$ cat config.mk
export PLATFORM = ihp-sg13g2
export DESIGN_NAME = rtc_calendar_flat
export DESIGN_NICKNAME = d
export VERILOG_FILES = /design/src/rtl/rtc_pkg.sv /design/src/rtl/rtc_calendar_if.sv /design/src/rtl/rtc_prescaler.sv /design/src/rtl/rtc_calendar.sv /design/src/flat_wrapper.sv
export SDC_FILE = /design/constraint.sdc
export NUM_CORES = 1
export LEC_CHECK = 0
export ABC_AREA = 1
export BUFFER_PORTS_ARGS = -buffer_cell sg13g2_buf_2
export CAP_MARGIN = 10
export CORE_MARGIN = 20
export CORE_UTILIZATION = 60
export DETAILED_ROUTE_END_ITERATION = 16
export PLACE_DENSITY_LB_ADDON = 0.25
export SYNTH_ARGS = -nofsm -noshare
export SYNTH_HDL_FRONTEND = slang
export SYNTH_SLANG_ARGS = --single-unit
$ cat constraint.sdc
create_clock -name clk -period 6.7 [get_ports clk]
set_input_delay 1.34 -clock clk [delete_from_list [all_inputs] [get_ports clk]]
set_output_delay 1.34 -clock clk [all_outputs]
set_load 0.02 [all_outputs]
$ cat src/rtl/rtc_pkg.sv
// rtc_pkg: write-select encoding and calendar helper functions shared by the RTC files
package rtc_pkg;

    localparam logic [2:0] SEL_SEC  = 3'd0;
    localparam logic [2:0] SEL_MIN  = 3'd1;
    localparam logic [2:0] SEL_HR   = 3'd2;
    localparam logic [2:0] SEL_DAY  = 3'd3;
    localparam logic [2:0] SEL_MON  = 3'd4;
    localparam logic [2:0] SEL_YEAR = 3'd5;
    localparam logic [2:0] SEL_WDAY = 3'd6;

    function automatic logic is_leap(input logic [31:0] yy);
        return ((yy % 32'd4 == 32'd0) && (yy % 32'd100 != 32'd0)) || (yy % 32'd400 == 32'd0);
    endfunction

    function automatic logic [4:0] days_in_month(input logic [3:0] mm, input logic [31:0] yy);
        return (mm == 4'd2) ? (is_leap(yy) ? 5'd29 : 5'd28) :
               (mm == 4'd4 || mm == 4'd6 || mm == 4'd9 || mm == 4'd11) ? 5'd30 : 5'd31;
    endfunction

endpackage

$ cat src/rtl/rtc_calendar_if.sv
// rtc_calendar_if: field-write port, alarm controls and calendar outputs of the RTC
interface rtc_calendar_if #(
    parameter int YEAR_W = 12
);
    logic              wr_en;
    logic [2:0]        wr_sel;
    logic [YEAR_W-1:0] wr_data;
    logic              wr_err;
    logic              alm_en;
    logic [4:0]        alm_hr;
    logic [5:0]        alm_min;
    logic              alm_clr;
    logic              alarm_irq;
    logic              sec_tick;
    logic [5:0]        sec;
    logic [5:0]        min;
    logic [4:0]        hr;
    logic [4:0]        dd;
    logic [3:0]        mm;
    logic [YEAR_W-1:0] yy;
    logic [2:0]        ww;

    modport master (
        output wr_en, wr_sel, wr_data, alm_en, alm_hr, alm_min, alm_clr,
        input  wr_err, alarm_irq, sec_tick, sec, min, hr, dd, mm, yy, ww
    );

    modport slave (
        input  wr_en, wr_sel, wr_data, alm_en, alm_hr, alm_min, alm_clr,
        output wr_err, alarm_irq, sec_tick, sec, min, hr, dd, mm, yy, ww
    );
endinterface

$ cat src/rtl/rtc_prescaler.sv
// rtc_prescaler: divides clk down to a raw one-second tick, re-phasable by clr
module rtc_prescaler #(
    parameter int CLK_DIV = 50_000_000
) (
    input  logic clk,
    input  logic res,
    input  logic clr,
    output logic tick
);
    localparam int CW = (CLK_DIV > 1) ? $clog2(CLK_DIV) : 1;
    localparam logic [CW-1:0] LAST = CW'(CLK_DIV - 1);

    logic [CW-1:0] cnt_q, cnt_d;

    assign tick = (cnt_q == LAST);

    // next count: wrap on the last cycle of the second or on a re-phase request
    always_comb cnt_d = (clr || tick) ? '0 : cnt_q + CW'(1);

    // count register, synchronous active-low reset
    always_ff @(posedge clk) cnt_q <= !res ? '0 : cnt_d;
endmodule

$ cat src/rtl/rtc_calendar.sv
// rtc_calendar: real-time clock/calendar with validated field writes and hh:mm alarm
module rtc_calendar
    import rtc_pkg::*;
#(
    parameter int CLK_DIV   = 50_000_000,
    parameter int YEAR_W    = 12,
    parameter int BASE_YEAR = 2016,
    parameter int BASE_WDAY = 5
) (
    input logic         clk,
    input logic         res,
    rtc_calendar_if.slave bus
);
    localparam logic [YEAR_W-1:0] BASE_YY = YEAR_W'(BASE_YEAR);
    localparam logic [2:0]        BASE_WW = 3'(BASE_WDAY);

    logic [5:0]        sec_q, sec_d, min_q, min_d, t_sec, t_min;
    logic [4:0]        hr_q, hr_d, dd_q, dd_d, t_hr, t_dd;
    logic [3:0]        mm_q, mm_d, t_mm;
    logic [YEAR_W-1:0] yy_q, yy_d, t_yy, data;
    logic [2:0]        ww_q, ww_d, t_ww, sel;
    logic              pend_q, pend_d, err_q, err_d, tick_q, tick_d, irq_q, irq_d;
    logic [4:0]        dim_cur, dim_wm, dim_wy;
    logic              raw, do_tick, wr_ok, sec_wr, c_min, c_hr, c_day, c_mon, c_yr;

    rtc_prescaler #(.CLK_DIV(CLK_DIV)) u_pre (
        .clk  (clk),
        .res  (res),
        .clr  (sec_wr),
        .tick (raw)
    );

    // validate writes, ripple the one-second carry chain, and pick tick vs. write update
    always_comb begin
        data    = bus.wr_data;
        sel     = bus.wr_sel;
        dim_cur = days_in_month(mm_q, 32'(yy_q));
        dim_wm  = days_in_month(data[3:0], 32'(yy_q));
        dim_wy  = days_in_month(mm_q, 32'(data));
        wr_ok   = bus.wr_en && (
                  (sel == SEL_SEC || sel == SEL_MIN) ? (data < YEAR_W'(60)) :
                  (sel == SEL_HR)   ? (data < YEAR_W'(24)) :
                  (sel == SEL_DAY)  ? (data >= YEAR_W'(1) && data <= YEAR_W'(dim_cur)) :
                  (sel == SEL_MON)  ? (data >= YEAR_W'(1) && data <= YEAR_W'(12)) :
                  (sel == SEL_YEAR) ? 1'b1 :
                  (sel == SEL_WDAY) ? (data < YEAR_W'(7)) : 1'b0);
        sec_wr  = wr_ok && sel == SEL_SEC;
        // a tick that lands on a write cycle waits one cycle; a seconds write discards it
        do_tick = !bus.wr_en && (raw || pend_q);
        pend_d  = bus.wr_en && (raw || pend_q) && !sec_wr;
        c_min   = sec_q == 6'd59;
        c_hr    = c_min && min_q == 6'd59;
        c_day   = c_hr && hr_q == 5'd23;
        c_mon   = c_day && dd_q == dim_cur;
        c_yr    = c_mon && mm_q == 4'd12;
        t_sec   = c_min ? 6'd0 : sec_q + 6'd1;
        t_min   = !c_min ? min_q : c_hr ? 6'd0 : min_q + 6'd1;
        t_hr    = !c_hr ? hr_q : c_day ? 5'd0 : hr_q + 5'd1;
        t_ww    = !c_day ? ww_q : (ww_q == 3'd6) ? 3'd0 : ww_q + 3'd1;
        t_dd    = !c_day ? dd_q : c_mon ? 5'd1 : dd_q + 5'd1;
        t_mm    = !c_mon ? mm_q : c_yr ? 4'd1 : mm_q + 4'd1;
        t_yy    = !c_yr ? yy_q : (yy_q == '1) ? BASE_YY : yy_q + YEAR_W'(1);
        sec_d   = do_tick ? t_sec : sec_wr ? data[5:0] : sec_q;
        min_d   = do_tick ? t_min : (wr_ok && sel == SEL_MIN) ? data[5:0] : min_q;
        hr_d    = do_tick ? t_hr : (wr_ok && sel == SEL_HR) ? data[4:0] : hr_q;
        ww_d    = do_tick ? t_ww : (wr_ok && sel == SEL_WDAY) ? data[2:0] : ww_q;
        mm_d    = do_tick ? t_mm : (wr_ok && sel == SEL_MON) ? data[3:0] : mm_q;
        yy_d    = do_tick ? t_yy : (wr_ok && sel == SEL_YEAR) ? data : yy_q;
        // month or year writes pull the day back inside the new month length
        dd_d    = do_tick ? t_dd :
                  (wr_ok && sel == SEL_DAY)  ? data[4:0] :
                  (wr_ok && sel == SEL_MON)  ? ((dd_q > dim_wm) ? dim_wm : dd_q) :
                  (wr_ok && sel == SEL_YEAR) ? ((dd_q > dim_wy) ? dim_wy : dd_q) : dd_q;
        err_d   = bus.wr_en && !wr_ok;
        tick_d  = do_tick;
        // only a counted second can raise the alarm; a new match beats a same-cycle clear
        irq_d   = (do_tick && bus.alm_en && t_hr == bus.alm_hr && t_min == bus.alm_min
                   && t_sec == 6'd0) || (irq_q && !bus.alm_clr);
    end

    // calendar, pending-tick and flag registers, synchronous active-low reset
    always_ff @(posedge clk) begin
        if (!res) begin
            sec_q  <= '0;
            min_q  <= '0;
            hr_q   <= '0;
            dd_q   <= 5'd1;
            mm_q   <= 4'd1;
            yy_q   <= BASE_YY;
            ww_q   <= BASE_WW;
            pend_q <= 1'b0;
            err_q  <= 1'b0;
            tick_q <= 1'b0;
            irq_q  <= 1'b0;
        end else begin
            sec_q  <= sec_d;
            min_q  <= min_d;
            hr_q   <= hr_d;
            dd_q   <= dd_d;
            mm_q   <= mm_d;
            yy_q   <= yy_d;
            ww_q   <= ww_d;
            pend_q <= pend_d;
            err_q  <= err_d;
            tick_q <= tick_d;
            irq_q  <= irq_d;
        end
    end

    assign bus.sec       = sec_q;
    assign bus.min       = min_q;
    assign bus.hr        = hr_q;
    assign bus.dd        = dd_q;
    assign bus.mm        = mm_q;
    assign bus.yy        = yy_q;
    assign bus.ww        = ww_q;
    assign bus.wr_err    = err_q;
    assign bus.sec_tick  = tick_q;
    assign bus.alarm_irq = irq_q;
endmodule
$ cat src/flat_wrapper.sv
// flat-port wrapper written by rule: the top's interface ports become plain ports
module rtc_calendar_flat import rtc_pkg::*;
#(
    parameter int CLK_DIV   = 50_000_000,
    parameter int YEAR_W    = 12,
    parameter int BASE_YEAR = 2016,
    parameter int BASE_WDAY = 5
)
  (clk, res, bus_wr_en, bus_wr_sel, bus_wr_data, bus_alm_en, bus_alm_hr, bus_alm_min, bus_alm_clr, bus_wr_err, bus_alarm_irq, bus_sec_tick, bus_sec, bus_min, bus_hr, bus_dd, bus_mm, bus_yy, bus_ww);
  rtc_calendar_if #(.YEAR_W(YEAR_W)) bus_i ();
  input logic clk;
  input logic res;
  input wire logic [$bits(bus_i.wr_en)-1:0] bus_wr_en;
  input wire logic [$bits(bus_i.wr_sel)-1:0] bus_wr_sel;
  input wire logic [$bits(bus_i.wr_data)-1:0] bus_wr_data;
  input wire logic [$bits(bus_i.alm_en)-1:0] bus_alm_en;
  input wire logic [$bits(bus_i.alm_hr)-1:0] bus_alm_hr;
  input wire logic [$bits(bus_i.alm_min)-1:0] bus_alm_min;
  input wire logic [$bits(bus_i.alm_clr)-1:0] bus_alm_clr;
  output wire logic [$bits(bus_i.wr_err)-1:0] bus_wr_err;
  output wire logic [$bits(bus_i.alarm_irq)-1:0] bus_alarm_irq;
  output wire logic [$bits(bus_i.sec_tick)-1:0] bus_sec_tick;
  output wire logic [$bits(bus_i.sec)-1:0] bus_sec;
  output wire logic [$bits(bus_i.min)-1:0] bus_min;
  output wire logic [$bits(bus_i.hr)-1:0] bus_hr;
  output wire logic [$bits(bus_i.dd)-1:0] bus_dd;
  output wire logic [$bits(bus_i.mm)-1:0] bus_mm;
  output wire logic [$bits(bus_i.yy)-1:0] bus_yy;
  output wire logic [$bits(bus_i.ww)-1:0] bus_ww;
  assign bus_i.wr_en = bus_wr_en;
  assign bus_i.wr_sel = bus_wr_sel;
  assign bus_i.wr_data = bus_wr_data;
  assign bus_i.alm_en = bus_alm_en;
  assign bus_i.alm_hr = bus_alm_hr;
  assign bus_i.alm_min = bus_alm_min;
  assign bus_i.alm_clr = bus_alm_clr;
  assign bus_wr_err = bus_i.wr_err;
  assign bus_alarm_irq = bus_i.alarm_irq;
  assign bus_sec_tick = bus_i.sec_tick;
  assign bus_sec = bus_i.sec;
  assign bus_min = bus_i.min;
  assign bus_hr = bus_i.hr;
  assign bus_dd = bus_i.dd;
  assign bus_mm = bus_i.mm;
  assign bus_yy = bus_i.yy;
  assign bus_ww = bus_i.ww;
  rtc_calendar #(.CLK_DIV(CLK_DIV), .YEAR_W(YEAR_W), .BASE_YEAR(BASE_YEAR), .BASE_WDAY(BASE_WDAY)) u_core (.clk(clk), .res(res), .bus(bus_i));
endmodule
== After elaboration in Yosys (flattened, before gate mapping) ==
Index checks and enable logic that the tools add are counted.

* Word-level logic and storage cells: 169
* Bits of input ports: 31
* ROM bits: 0
* RAM bits: 0
* Memories: 0
* Latch bits: 0
* Register bits: 71

* Bitwise operators: 1
* Equal/unequal tests: 30
* Div/mod/pow operators: 4
* Multiplexer cells: 44
* Add/sub/neg operators: 8
* Multiply operators: 0
* Reduce and logical (&&, ||, !) cells: 62
* Order comparisons: 8
* Shifts and indexed selects: 0

{| class="wikitable"
|+ Operators with widths
! kind !! count
|-
| $logic_not A32 Y1 || 4
|-
| $mux W5 || 14
|-
| $mod A12 B7 Y32 const B || 2
|-
| $mod A12 B9 Y32 const B || 2
|-
| $reduce_bool A32 Y1 || 2
|-
| $mux W12 || 4
|-
| $mux W6 || 7
|-
| $add A26 B1 Y26 const B || 1
|-
| $eq A26 B26 Y1 const B || 1
|-
| $logic_and A1 B1 Y1 || 25
|-
| $eq A4 B4 Y1 const B || 5
|-
| $eq A4 B3 Y1 const B || 4
|-
| $mux W4 || 4
|-
| $add A12 B1 Y12 const B || 1
|-
| $add A6 B1 Y6 const B || 2
|-
| $eq A12 B12 Y1 const B || 1
|-
| $eq A3 B3 Y1 const B || 4
|-
| $eq A6 B6 Y1 const B || 2
|-
| $ge A12 B1 Y1 const B || 1
|-
| $le A12 B4 Y1 const B || 1
|-
| $le A12 B5 Y1 || 1
|-
| $logic_or A1 B1 Y1 || 12
|-
| $lt A12 B3 Y1 const B || 1
|-
| $lt A12 B5 Y1 const B || 1
|-
| other kinds (25) || 55
|}

== Longest topological paths before layout ==
Gate-level depths: netlist of run 1.

* Depth after elaboration: 17
* Depth in mapped cells: 40
* Depth with buffers taken out: 40

== Modules after synthesis ==
From an unflattened synthesis of run 1, not the netlist that was laid out.

* Cells, all modules: 869
* Area, all modules: 10249.2 um^2

{| class="wikitable"
|+ Modules (own cells, without submodules)
! module !! seq. area each (um^2) !! cells each !! area an instance (um^2) !! times used
|-
| rtc_calendar || 2204.5 || 715 || 7894.1 || 1
|-
| rtc_prescaler || 1273.7 || 154 || 2355.1 || 1
|}

== Worst setup path after synthesis of run 1 ==
No wires, ideal clock.

* Path kind: in2reg
* From: in bus_wr_data[8]
* To: reg u_core.dd_q[1] (netlist: u_core.bus.dd[1])
* Setup time: 0.121 ns
* Stages: 33
* Data required time: 6.579 ns
* Slack: 2.905 ns
* Arrival: 3.675 ns
* Cell sequence: inv_2 -> nand3_1 -> nand3_1 -> xnor2_1 -> nand2_2 -> nand3_1 -> nand2_1 -> a21oi_1 -> nor2_1 -> xnor2_1 -> nand2_2 -> nand2_2 -> xnor2_1 -> nand3_1 -> nand3_1 -> nand2_1 -> nand2_1 -> nand2_1 -> nand2_1 -> nand2_2 -> o21ai_1 -> nand3_1 -> nand2_1 -> nand3_1 -> nand2_1 -> nand2_1 -> nand3_1 -> nand2_1 -> nand2_2 -> nand2_2 -> nand2_1 -> nand2_1 -> nor2b_1

* Longest elaborated chain between the ends: 12
* Elaborated cells on any way between the ends: 34
* Classes of those cells: 2 x div; 7 x order compare; 1 x eq/ne; 11 x mux; 13 x reduce/logical

{| class="wikitable"
|+ Ends and longest elaborated chain
! item !! line !! text
|-
| start, declared || flat_wrapper.sv:15 || <nowiki>input wire logic [$bits(bus_i.wr_data)-1:0] bus_wr_data;</nowiki>
|-
| branches (longest 12 deep; another with $mod A12 B7 Y32) || -- ||
|-
| end signal, assigned || rtc_calendar.sv:87 || <nowiki>dd_q <= 5'd1;</nowiki>
|-
| end signal, assigned || rtc_calendar.sv:99 || <nowiki>dd_q <= dd_d;</nowiki>
|-
| end, declared || rtc_calendar.sv:18 || <nowiki>logic [4:0] hr_q, hr_d, dd_q, dd_d, t_hr, t_dd;</nowiki>
|}

Parallel ways; which one is timed is not known.
A chain may end at the register's enable or synchronous reset.

== Final worst setup path of run 1 ==
Same ends and word-level chain as after synthesis.

==> impl_metrics.csv, run 1 <==
group,metric,value,unit
setup_path,crit_path_end_kind,"flip-flop",
floorplanning,die_w,171,um
job,timing.max_cap.violations,0,
hold_path,hold_path_depth,1,
clock_network,cts-resized-gates,0,
timing,setup_ws,2620,ps
floorplanning,core_region_area,16200,um2
setup_path,r2r_start,"u_core.bus.yy[11]",
global_routing,grt_max_degree,17,
setup_path,required,6910,ps
drt,dr_wl_metal3,8820,um
setup_path,worstPathMaxFanout,5,
timing,max_freq,245,MHz
synthesis,yosysSeqAreaShare,0.340,
placed_design,hpwl,16200,um
timing,tns,0,ps
floorplanning,num_tap_cells,0,
clock_network,cts_hold_buf,0,
pwr,cellPowerDensity,85.4,nW/um2
clock_network,insertion_delay,330,ps
timing,skew,5.30,ps
setup_path,crit_end,"u_core.bus.dd[1]",
drt,viasPerCell,5.63,
setup_path,r2r_setup_slack,3220,ps
floorplanning,start_util,0.630,
drt,drcViolationCount,0,
placed_design,pre_cts_ws,2370,ps
clock_network,cts_tree,"done",
drt,wirelength,20200,um
placed_design,placedCellCount,987,
setup_path,worstSetupPathType,"in2reg",
setup_path,r2r_cells,35,
timing,tightestPinTransition,428,ps
synthesis,syn_inst,846,
setup_path,slowest_stage,"nand3_1",
pwr,p_clk_frac,0.312,
timing,drv_slew,0,
timing,drv_fanout,1,
clock_network,clkTransAtPathRegs,30,ps
global_routing,grt-ovfl-total,0,
placed_design,port_buffers,74,
placed_design,gp_congestion,0.517,
timing,finalCritPeriodShare,0.610,
synthesis,synth_warnings,1,
finish,layout.cells.most_common,"inv_1",
timing,slew_headroom,0.829,
finish,final_util,0.719,
setup_path,cp.depth,34,
drt,wl_metal2,10500,um
finish,drive_gt1_frac,0.163,
synthesis,synth_area,10200,um2
pwr,switchingPower,0.000202,W
drt,drtIter0Drc,323,
global_routing,antenna_found_initial,0,
finish,final_cells,1013,
run_status,violations,"max-fanout violations",
floorplanning,fp.dieH,171,um
synthesis,yosysTopAreaCell,"dfrbpq_1",
finish,diodes,0,
pwr,vdd_drop_max,1.01,mV
pwr,p_int,0.000794,W
clock_network,clockBufferDepth,2,
floorplanning,die-area,29100,um2
clock_network,cts_buffers,17,
synthesis,synth.ff_latch_count,71,
setup_path,crit_top_cell,"nand2_1",
global_routing,grt_first_pass_wirelength,33500,um
clock_network,clockRootBuffer,"buf_4",
floorplanning,rows,33,
finish,area_growth,14.1,%
run_status,status,"complete, but fails checks",
timing,rsz0062_at_grt,"false",
global_routing,grt_usage,0.0975,
pwr,comb_power_share,0.110,
drt,vias,5700,
synthesis,synth.top_cell.area_share,0.340,
setup_path,r2r_end,"u_core.bus.yy[9]",
pwr,leakagePower,323,nW
timing,finalHoldViolCount,0,
setup_path,worst-path-buf-inv,2,
finish,nets,1037,
setup_path,crit_path_max_incr_delay,180,ps
timing,min_period,4080,ps
clock_network,cts_max_level,4,
synthesis,ys_types,34,
drt,ant_nets,0,
finish,mostFrequentLayoutCells,"140 x inv_1, 122 x nand2_1, 119 x nor2_1, 77 x a21oi_1, 74 x buf_2",
global_routing,grt_pass1_vias,5720,
setup_path,cp-start-kind,"input pin",
timing,setup_viol,0,
setup_path,critPathLaunch,"bus_wr_data[8]",
floorplanning,boundaryPins,75,
hold_path,hold_class,"reg2reg",
setup_path,critPathTopFamily,"simple AND/OR/NAND/NOR gates",
pwr,p_sw_frac,0.203,
synthesis,synthTopCellsByArea,"dfrbpq_1 34%, nand2_1 8.7%, nor2_1 8.4%, inv_1 7.0%, a21oi_1 6.8%",
setup_path,worstPathArrival,4300,ps
synthesis,syn_area_per_cell,12.1,um2
drt,wl_metal4,778,um
clock_network,cts.sinks,71,
drt,drt_first_pass_iters,5,
pwr,p_seq_frac,0.577,
drt,wl_per_cell,20.0,um
clock_network,postCtsSetupBuffers,0,
metal layers:
metal,share of wire,global-route usage
Metal2,0.52,0.245
Metal5,0.0043,0
Metal4,0.038,0.00142
Metal3,0.44,0.154
worst register-to-register path, delay by kind of cell, from the launching register on:
kind                   cells  stage delay (ps)
XOR/XNOR                   1               80
buffers and inverters      3              430
AND/OR/NAND/NOR           28             2340
AO/OA/AOI/OAI              3              250
flip-flops                 1              250
power by group through the flow:
stage	sequential [W]	clock, W	combinational, W
after floorplan	0.000582	0	0.0000836
after global placement	0.000581	0	0.000105
after detailed placement	0.000581	0	0.000107
after CTS	0.000575	0.000316	0.000108
after global routing	0.000575	0.000333	0.000123
final	0.000575	0.000311	0.000110
cells in the mapped netlist:
cell type / n
inv_1: 131
nand2_1: 122
nor2_1: 119
a21oi_1: 77
dfrbpq_1: 71
nand3_1: 56
o21ai_1: 48
nand2_2: 33
nor3_1: 26
xnor2_1: 26
nor3_2: 18
buf_1: 15
nand2b_1: 13
nor4_1: 12
a22oi_1: 10
nand4_1: 9
inv_2: 8
nor2_2: 8
nor2b_1: 8
nand3b_1: 7
xor2_1: 6
buf_8: 5
nor2b_2: 3
and4_1: 2
buf_16: 2
buf_2: 2
nor4_2: 2
a21o_1: 1
a21oi_2: 1
a221oi_1: 1
and2_1: 1
and3_1: 1
inv_4: 1
tiehi: 1
registers in the layout, summed over array words and instances (netlist names):
signal and cells:
u_core.u_pre.cnt_q 26, u_core.bus.min 6, u_core.pend_q 1, u_core.bus.alarm_irq 1, u_core.bus.sec_tick 1, u_core.bus.hr 5
u_core.bus.mm 4, u_core.bus.yy 12, u_core.bus.sec 6, u_core.bus.dd 5, u_core.bus.ww 3, u_core.bus.wr_err 1
cell families after synthesis:
kind of cell	after synthesis	share of synthesized area
AO/OA/AOI/OAI	138	0.126
XOR/XNOR	32	0.0454
buffers and inverters	164	0.109
flip-flops	71	0.340
other	1	0.000710
AND/OR/NAND/NOR	440	0.379
final cells by class:
cell class                      count  area [um2]
Clock buffer                       17         392
Clock inverter                      9        49.0
Fill cell                         869        4560
Inverter                          140         782
Multi-Input combinational cell    610        5620
Sequential cell                    71        3480
Tie cell                           71         515
Timing Repair Buffer               95         824
how the worst min path moves through the flow:
stage / from / slack (ps) / to
2_1_floorplan: u_core.u_pre.cnt_q[0] / 250 / u_core.u_pre.cnt_q[0]
3_3_place_gp: u_core.u_pre.cnt_q[0] / 270 / u_core.u_pre.cnt_q[0]
3_5_place_dp: u_core.u_pre.cnt_q[0] / 270 / u_core.u_pre.cnt_q[0]
4_1_cts: u_core.u_pre.cnt_q[0] / 280 / u_core.u_pre.cnt_q[0]
5_1_grt: u_core.u_pre.cnt_q[0] / 290 / u_core.u_pre.cnt_q[0]
6_report: u_core.u_pre.cnt_q[0] / 280 / u_core.u_pre.cnt_q[0]
stage by stage:
stage	power [W]	hold slack [ps]	instance area, um2
5_1_grt	0.00103	295	11700
6_report	0.000996	281	11700
4_1_cts	0.000999	285	11700
3_5_place_dp	0.000688	274	11200
2_1_floorplan	0.000665	252	10700
3_3_place_gp	0.000686	267	11200
Note: power is estimated with default switching activity, not from simulation.
==> inputs of run 2 (changes only) <==
--- a/config.mk
+++ b/config.mk
@@ -9,7 +9,7 @@
 export BUFFER_PORTS_ARGS = -buffer_cell sg13g2_buf_2
 export CAP_MARGIN = 10
 export CORE_MARGIN = 20
-export CORE_UTILIZATION = 60
+export CORE_UTILIZATION = 54
 export DETAILED_ROUTE_END_ITERATION = 16
 export PLACE_DENSITY_LB_ADDON = 0.25
 export SYNTH_ARGS = -nofsm -noshare
==> constraint.sdc (replaced) <==
create_clock -name clk -period 3.68 [get_ports clk]
set_input_delay 0.736 -clock clk [delete_from_list [all_inputs] [get_ports clk]]
set_output_delay 0.736 -clock clk [all_outputs]
set_load 0.02 [all_outputs]
==> run 2 against run 1 <==
Compared with the run above:
- final area is 0.96% higher
- utilization shrank 7.0 points
- routed wire length increased by 0.89%
- the flow still finishes with violations (max-fanout violations)
- sequential share of layout area shrank 0.27 points
- flip-flop and latch count unchanged
- worst setup slack worse by 2300 ps
==> impl_metrics.csv, run 2 (synthesis results as in run 1) <==
group,metric,value,unit
run_status,status,"complete, but fails checks",
run_status,violations,"max-fanout violations",
timing,drv_fanout,1,
pwr,p_clk_frac,0.311,
setup_path,worstPathMaxFanout,5,
finish,nets,1052,
setup_path,required,3900,ps
global_routing,grt_usage,0.0887,
drt,wirelength,20400,um
pwr,p_seq_frac,0.576,
drt,drcViolationCount,0,
drt,vias,5680,
timing,tns,0,ps
global_routing,grt-ovfl-total,0,
timing,finalHoldViolCount,0,
timing,tightestPinTransition,461,ps
finish,fill_cells,1064,
finish,final_util,0.648,
pwr,p_sw_frac,0.203,
finish,mostFrequentLayoutCells,"140 x inv_1, 122 x nand2_1, 119 x nor2_1, 77 x a21oi_1, 75 x buf_2",
clock_network,clkTransAtPathRegs,30,ps
clock_network,insertion_delay,330,ps
drt,drtIter0Drc,273,
timing,min_period,3410,ps
clock_network,cts.sinks,71,
finish,diodes,0,
timing,finalCritPeriodShare,0.927,
setup_path,crit_path_max_incr_delay,180,ps
clock_network,cts_buffers,17,
drt,viasPerCell,5.53,
placed_design,hpwl,16300,um
hold_path,min-delay-start,"u_core.u_pre.cnt_q[0]",
floorplanning,rows,35,
pwr,cellPowerDensity,154,nW/um2
pwr,leakagePower,429,nW
placed_design,port_buffers,74,
pwr,comb_power_share,0.113,
finish,fin_area,11800,um2
setup_path,critPathLaunch,"bus_wr_data[7]",
floorplanning,start_util,0.563,
global_routing,grt_first_pass_wirelength,32800,um
global_routing,grt_max_degree,17,
floorplanning,die_w,178,um
setup_path,r2r_start,"u_core.bus.yy[10]",
global_routing,grt_pass1_vias,5577,
setup_path,crit_path_end_kind,"flip-flop",
pwr,finalPower,0.00182,W
floorplanning,fp.dieH,178,um
finish,final_cells,1028,
clock_network,clockRootBuffer,"buf_4",
floorplanning,die-area,31500,um2
floorplanning,core_region_area,18200,um2
clock_network,cts_hold_buf,0,
setup_path,worstSetupPathType,"in2reg",
clock_network,cts_max_level,4,
setup_path,worstPathArrival,3630,ps
timing,max_freq,293,MHz
timing,skew,5.54,ps
finish,largest_reg_flops,26,
clock_network,clockBufferDepth,2,
hold_path,hold_class,"reg2reg",
drt,wl_per_cell,19.8,um
pwr,p_int,0.00145,W
global_routing,antenna_found_initial,0,
setup_path,slowest_stage,"nand3_1",
setup_path,crit_top_cell,"nand2_1",
finish,top_register,"u_core.u_pre.cnt_q",
timing,setup_viol,0,
finish,layout.cells.most_common,"inv_1",
pwr,switchingPower,0.000368,W
floorplanning,boundaryPins,75,
drt,ant_nets,0,
timing,drv_slew,0,
finish,area_growth,15.2,%
floorplanning,num_tap_cells,0,
placed_design,placedCellCount,989,
clock_network,cts_tree,"done",
timing,slew_headroom,0.816,
drt,drt_first_pass_iters,4,
pwr,vdd_drop_max,4.44,mV
placed_design,place_area,11200,um2
job,timing.max_cap.violations,0,
placed_design,gp_congestion,0.524,
setup_path,cp-start-kind,"input pin",
finish,drive_gt1_frac,0.162,
## run 2: cell count changes in the layout (fill, tap and decap cells not counted)
cell      change
buf_1        +14
buf_2         +1
dfrbpq_1      -1
dfrbpq_2      +1
## run 2: layout make-up
cell class              count  area [um2]  share of cell area
clock inverters             9        49.0             0.00416
repair buffers            110         934              0.0794
inverters                 140         782              0.0664
tie cells                  71         515              0.0438
multi-input cells         610        5620               0.478
clock buffers              17         392              0.0333
flip-flops and latches     71        3480               0.296
## run 2: critical path: cells and delay by family
kind	cells	cell delay, ps
simple gates	24	2010
xor+xnor	3	460
compound gates	3	320
buf+inv	2	120
## run 2: final timing paths
path,end,slack (ps),cells past startpoint
worst max-delay path,u_core.bus.dd[1],270,32
worst max register to register,u_core.u_pre.cnt_q[4],400,32
worst min-delay path,u_core.u_pre.cnt_q[0],290,1
worst min register to register,u_core.u_pre.cnt_q[0],290,1
## run 2: routing by layer
layer,global-route usage,vias up,wire length (um)
Metal3,0.141,148,8970
Metal1,-,3059,-
Metal4,0.00159,0,905
Metal5,0,-,0
Metal2,0.222,2473,10500
## run 2: repair_timing
| action | in CTS | in global routing |
|---|---|---|
| setup buffers | 0 | 13 |
| setup endpoints to repair | 0 | 29 |
| resized for setup | 0 | 1 |
## run 2: power by group through the flow
stage,Combinational (W),Sequential [W],Clock (W)
after floorplan,0.000152,0.00106,0
after global placement,0.000193,0.00106,0
after detailed placement,0.000196,0.00106,0
after CTS,0.000197,0.00105,0.000580
after global routing,0.000227,0.00105,0.000611
final,0.000204,0.00105,0.000565
## run 2: through the flow
step,hold slack (ps),setup WS (ps)
2_1_floorplan,252,489
3_3_place_gp,270,82.8
3_5_place_dp,279,-32.1
4_1_cts,290,312
5_1_grt,302,-28.8
6_report,287,267
==> inputs of run 3 (changes only) <==
--- a/config.mk
+++ b/config.mk
@@ -12,6 +12,7 @@
 export CORE_UTILIZATION = 54
 export DETAILED_ROUTE_END_ITERATION = 16
 export PLACE_DENSITY_LB_ADDON = 0.25
+export RECOVER_POWER = 50
 export SYNTH_ARGS = -nofsm -noshare
 export SYNTH_HDL_FRONTEND = slang
 export SYNTH_SLANG_ARGS = --single-unit
==> run 3 against run 2 <==
Compared with the run above:
- the flow still finishes with violations (max-fanout violations)
- combinational power is essentially flat
- clock power is essentially flat
- critical path depth grew 2
- maximum frequency is essentially flat
- sequential power is essentially flat
- clock skew shrank 0.54 ps
- clock-buffer cell count is the same
- utilization shrank 0.54 points
- non-clock buffer count is the same
- power is essentially flat
- critical endpoint unchanged
- highest routed layer unchanged
==> impl_metrics.csv, run 3 (synthesis results as in run 1) <==
group,metric,value,unit
setup_path,worstPathArrival,3620,ps
setup_path,worstPathMaxFanout,5,
global_routing,grt-ovfl-total,0,
setup_path,slowest_stage,"nand3_1",
global_routing,grt_max_degree,17,
setup_path,worstSetupPathType,"in2reg",
finish,top_register,"u_core.u_pre.cnt_q",
timing,setup_viol,0,
timing,drv_slew,0,
global_routing,antenna_found_initial,0,
setup_path,r2r_cells,32,
global_routing,grtUsagemetal4,0.00159,
floorplanning,fp.dieH,178,um
drt,wl_per_cell,19.8,um
timing,tns,0,ps
setup_path,r2r_setup_slack,380,ps
global_routing,grt_pass1_vias,5577,
placed_design,gp_congestion,0.524,
hold_path,hold_path_depth,1,
global_routing,grt_first_pass_wirelength,32800,um
clock_network,cts_max_level,4,
floorplanning,core_region_area,18200,um2
timing,min_period,3410,ps
drt,wirelength,20400,um
timing,slew_headroom,0.824,
finish,fin_area,11700,um2
setup_path,crit_path_end_kind,"flip-flop",
clock_network,cts_tree,"done",
timing,max_freq,293,MHz
drt,drtIter0Drc,262,
timing,finalCritPeriodShare,0.927,
finish,fill_cells,1074,
floorplanning,die_w,178,um
finish,mostFrequentLayoutCells,"142 x inv_1, 123 x nand2_1, 119 x nor2_1, 79 x buf_1, 77 x a21oi_1",
pwr,leakagePower,432,nW
drt,viasPerCell,5.53,
global_routing,grt_usage,0.0887,
floorplanning,rows,35,
finish,area_growth,14.2,%
timing,finalHoldViolCount,0,
finish,multi_input_area,5610,um2
setup_path,required,3890,ps
setup_path,crit_path_max_incr_delay,180,ps
run_status,violations,"max-fanout violations",
finish,nets,1052,
timing,whs,287,ps
clock_network,cts_hold_buf,0,
global_routing,grtUsagemetal3,0.141,
drt,drcViolationCount,0,
drt,drt_first_pass_iters,4,
finish,diodes,0,
setup_path,cp-start-kind,"input pin",
floorplanning,start_util,0.563,
drt,ant_nets,0,
finish,largest_reg_flops,26,
placed_design,hpwl,16300,um
floorplanning,die-area,31500,um2
placed_design,place_area,11200,um2
hold_path,hold_class,"reg2reg",
job,timing.max_cap.violations,0,
clock_network,clkTransAtPathRegs,30,ps
drt,vias,5685,
global_routing,busiest_layer,"Metal2",
finish,drive_gt1_frac,0.116,
setup_path,r2r_end,"u_core.u_pre.cnt_q[4]",
floorplanning,num_tap_cells,0,
pwr,vdd_drop_max,4.45,mV
placed_design,port_buffers,74,
finish,seq_area,3480,um2
clock_network,clockBufferDepth,2,
setup_path,r2r_start,"u_core.bus.yy[10]",
clock_network,clockRootBuffer,"buf_4",
timing,skew,5.00,ps
finish,final_util,0.643,
global_routing,grt_use_metal2,0.222,
pwr,cellPowerDensity,155,nW/um2
clock_network,insertion_delay,330,ps
hold_path,min-delay-start,"u_core.u_pre.cnt_q[0]",
hold_path,hold_end,"u_core.u_pre.cnt_q[0]",
pwr,finalPower,0.00182,W
setup_path,crit_top_cell,"nand2_1",
run_status,status,"complete, but fails checks",
floorplanning,boundaryPins,75,
timing,drv_fanout,1,
clock_network,cts.sinks,71,
finish,layout.cells.most_common,"inv_1",
timing,tightestPinTransition,441,ps
clock_network,cts_buffers,17,
-- run 3: metal layers --
metal / part of all wire / wire (um)
Metal2: 0.52 / 10500
Metal3: 0.44 / 9000
Metal4: 0.041 / 840
Metal5: 0 / 0
-- run 3: how the worst max path moves through the flow --
| stage | start | end | slack (ps) | cells after the start |
|---|---|---|---|---|
| after floorplan | bus_wr_data[8] | u_core.bus.dd[1] | 490 | 33 |
| after global placement | bus_wr_data[7] | u_core.bus.dd[1] | 80 | 32 |
| after detailed placement | bus_wr_data[7] | u_core.bus.dd[1] | -30 | 32 |
| after CTS | bus_wr_data[7] | u_core.bus.dd[1] | 310 | 32 |
| after global routing | bus_wr_data[7] | u_core.bus.dd[1] | -30 | 35 |
| final | bus_wr_data[7] | u_core.bus.dd[1] | 270 | 34 |
-- run 3: layout make-up --
cell class / count / area share
inverter: 140 / 0.0667
multi-input combinational: 610 / 0.480
timing repair buffer: 110 / 0.0732
tie: 71 / 0.0441
clock buffer: 17 / 0.0336
clock inverter: 9 / 0.00420
sequential: 71 / 0.298
-- run 3: repair_timing --
action	CTS	global route
endpoints found under the setup margin	0	29
setup buffers	0	13
endpoints found under the hold margin	0	0
gates resized for setup	0	1
-- run 3: report_power, final --
group | total [W] | switching, W | internal, W
clock network | 0.000566 | 0.000231 | 0.000334
registers | 0.00105 | 0.00000660 | 0.00104
logic | 0.000203 | 0.000131 | 0.0000721
total | 0.00182 | 0.000368 | 0.00145
-- run 3: critical path: cells and delay by family --
kind	cells	cell delay, ps
XOR/XNOR	3	460
buffers and inverters	2	120
AND/OR/NAND/NOR	27	2130
AO/OA/AOI/OAI	2	190
-- run 3: stage by stage --
| step | cells | setup slack (ps) |
|---|---|---|
| 3_5_place_dp | 989 | -32.1 |
| 4_1_cts | 1015 | 312 |
| 5_1_grt | 1028 | -28.8 |
| 2_1_floorplan | 916 | 489 |
| 3_3_place_gp | 989 | 82.8 |
| 6_report | 1028 | 269 |
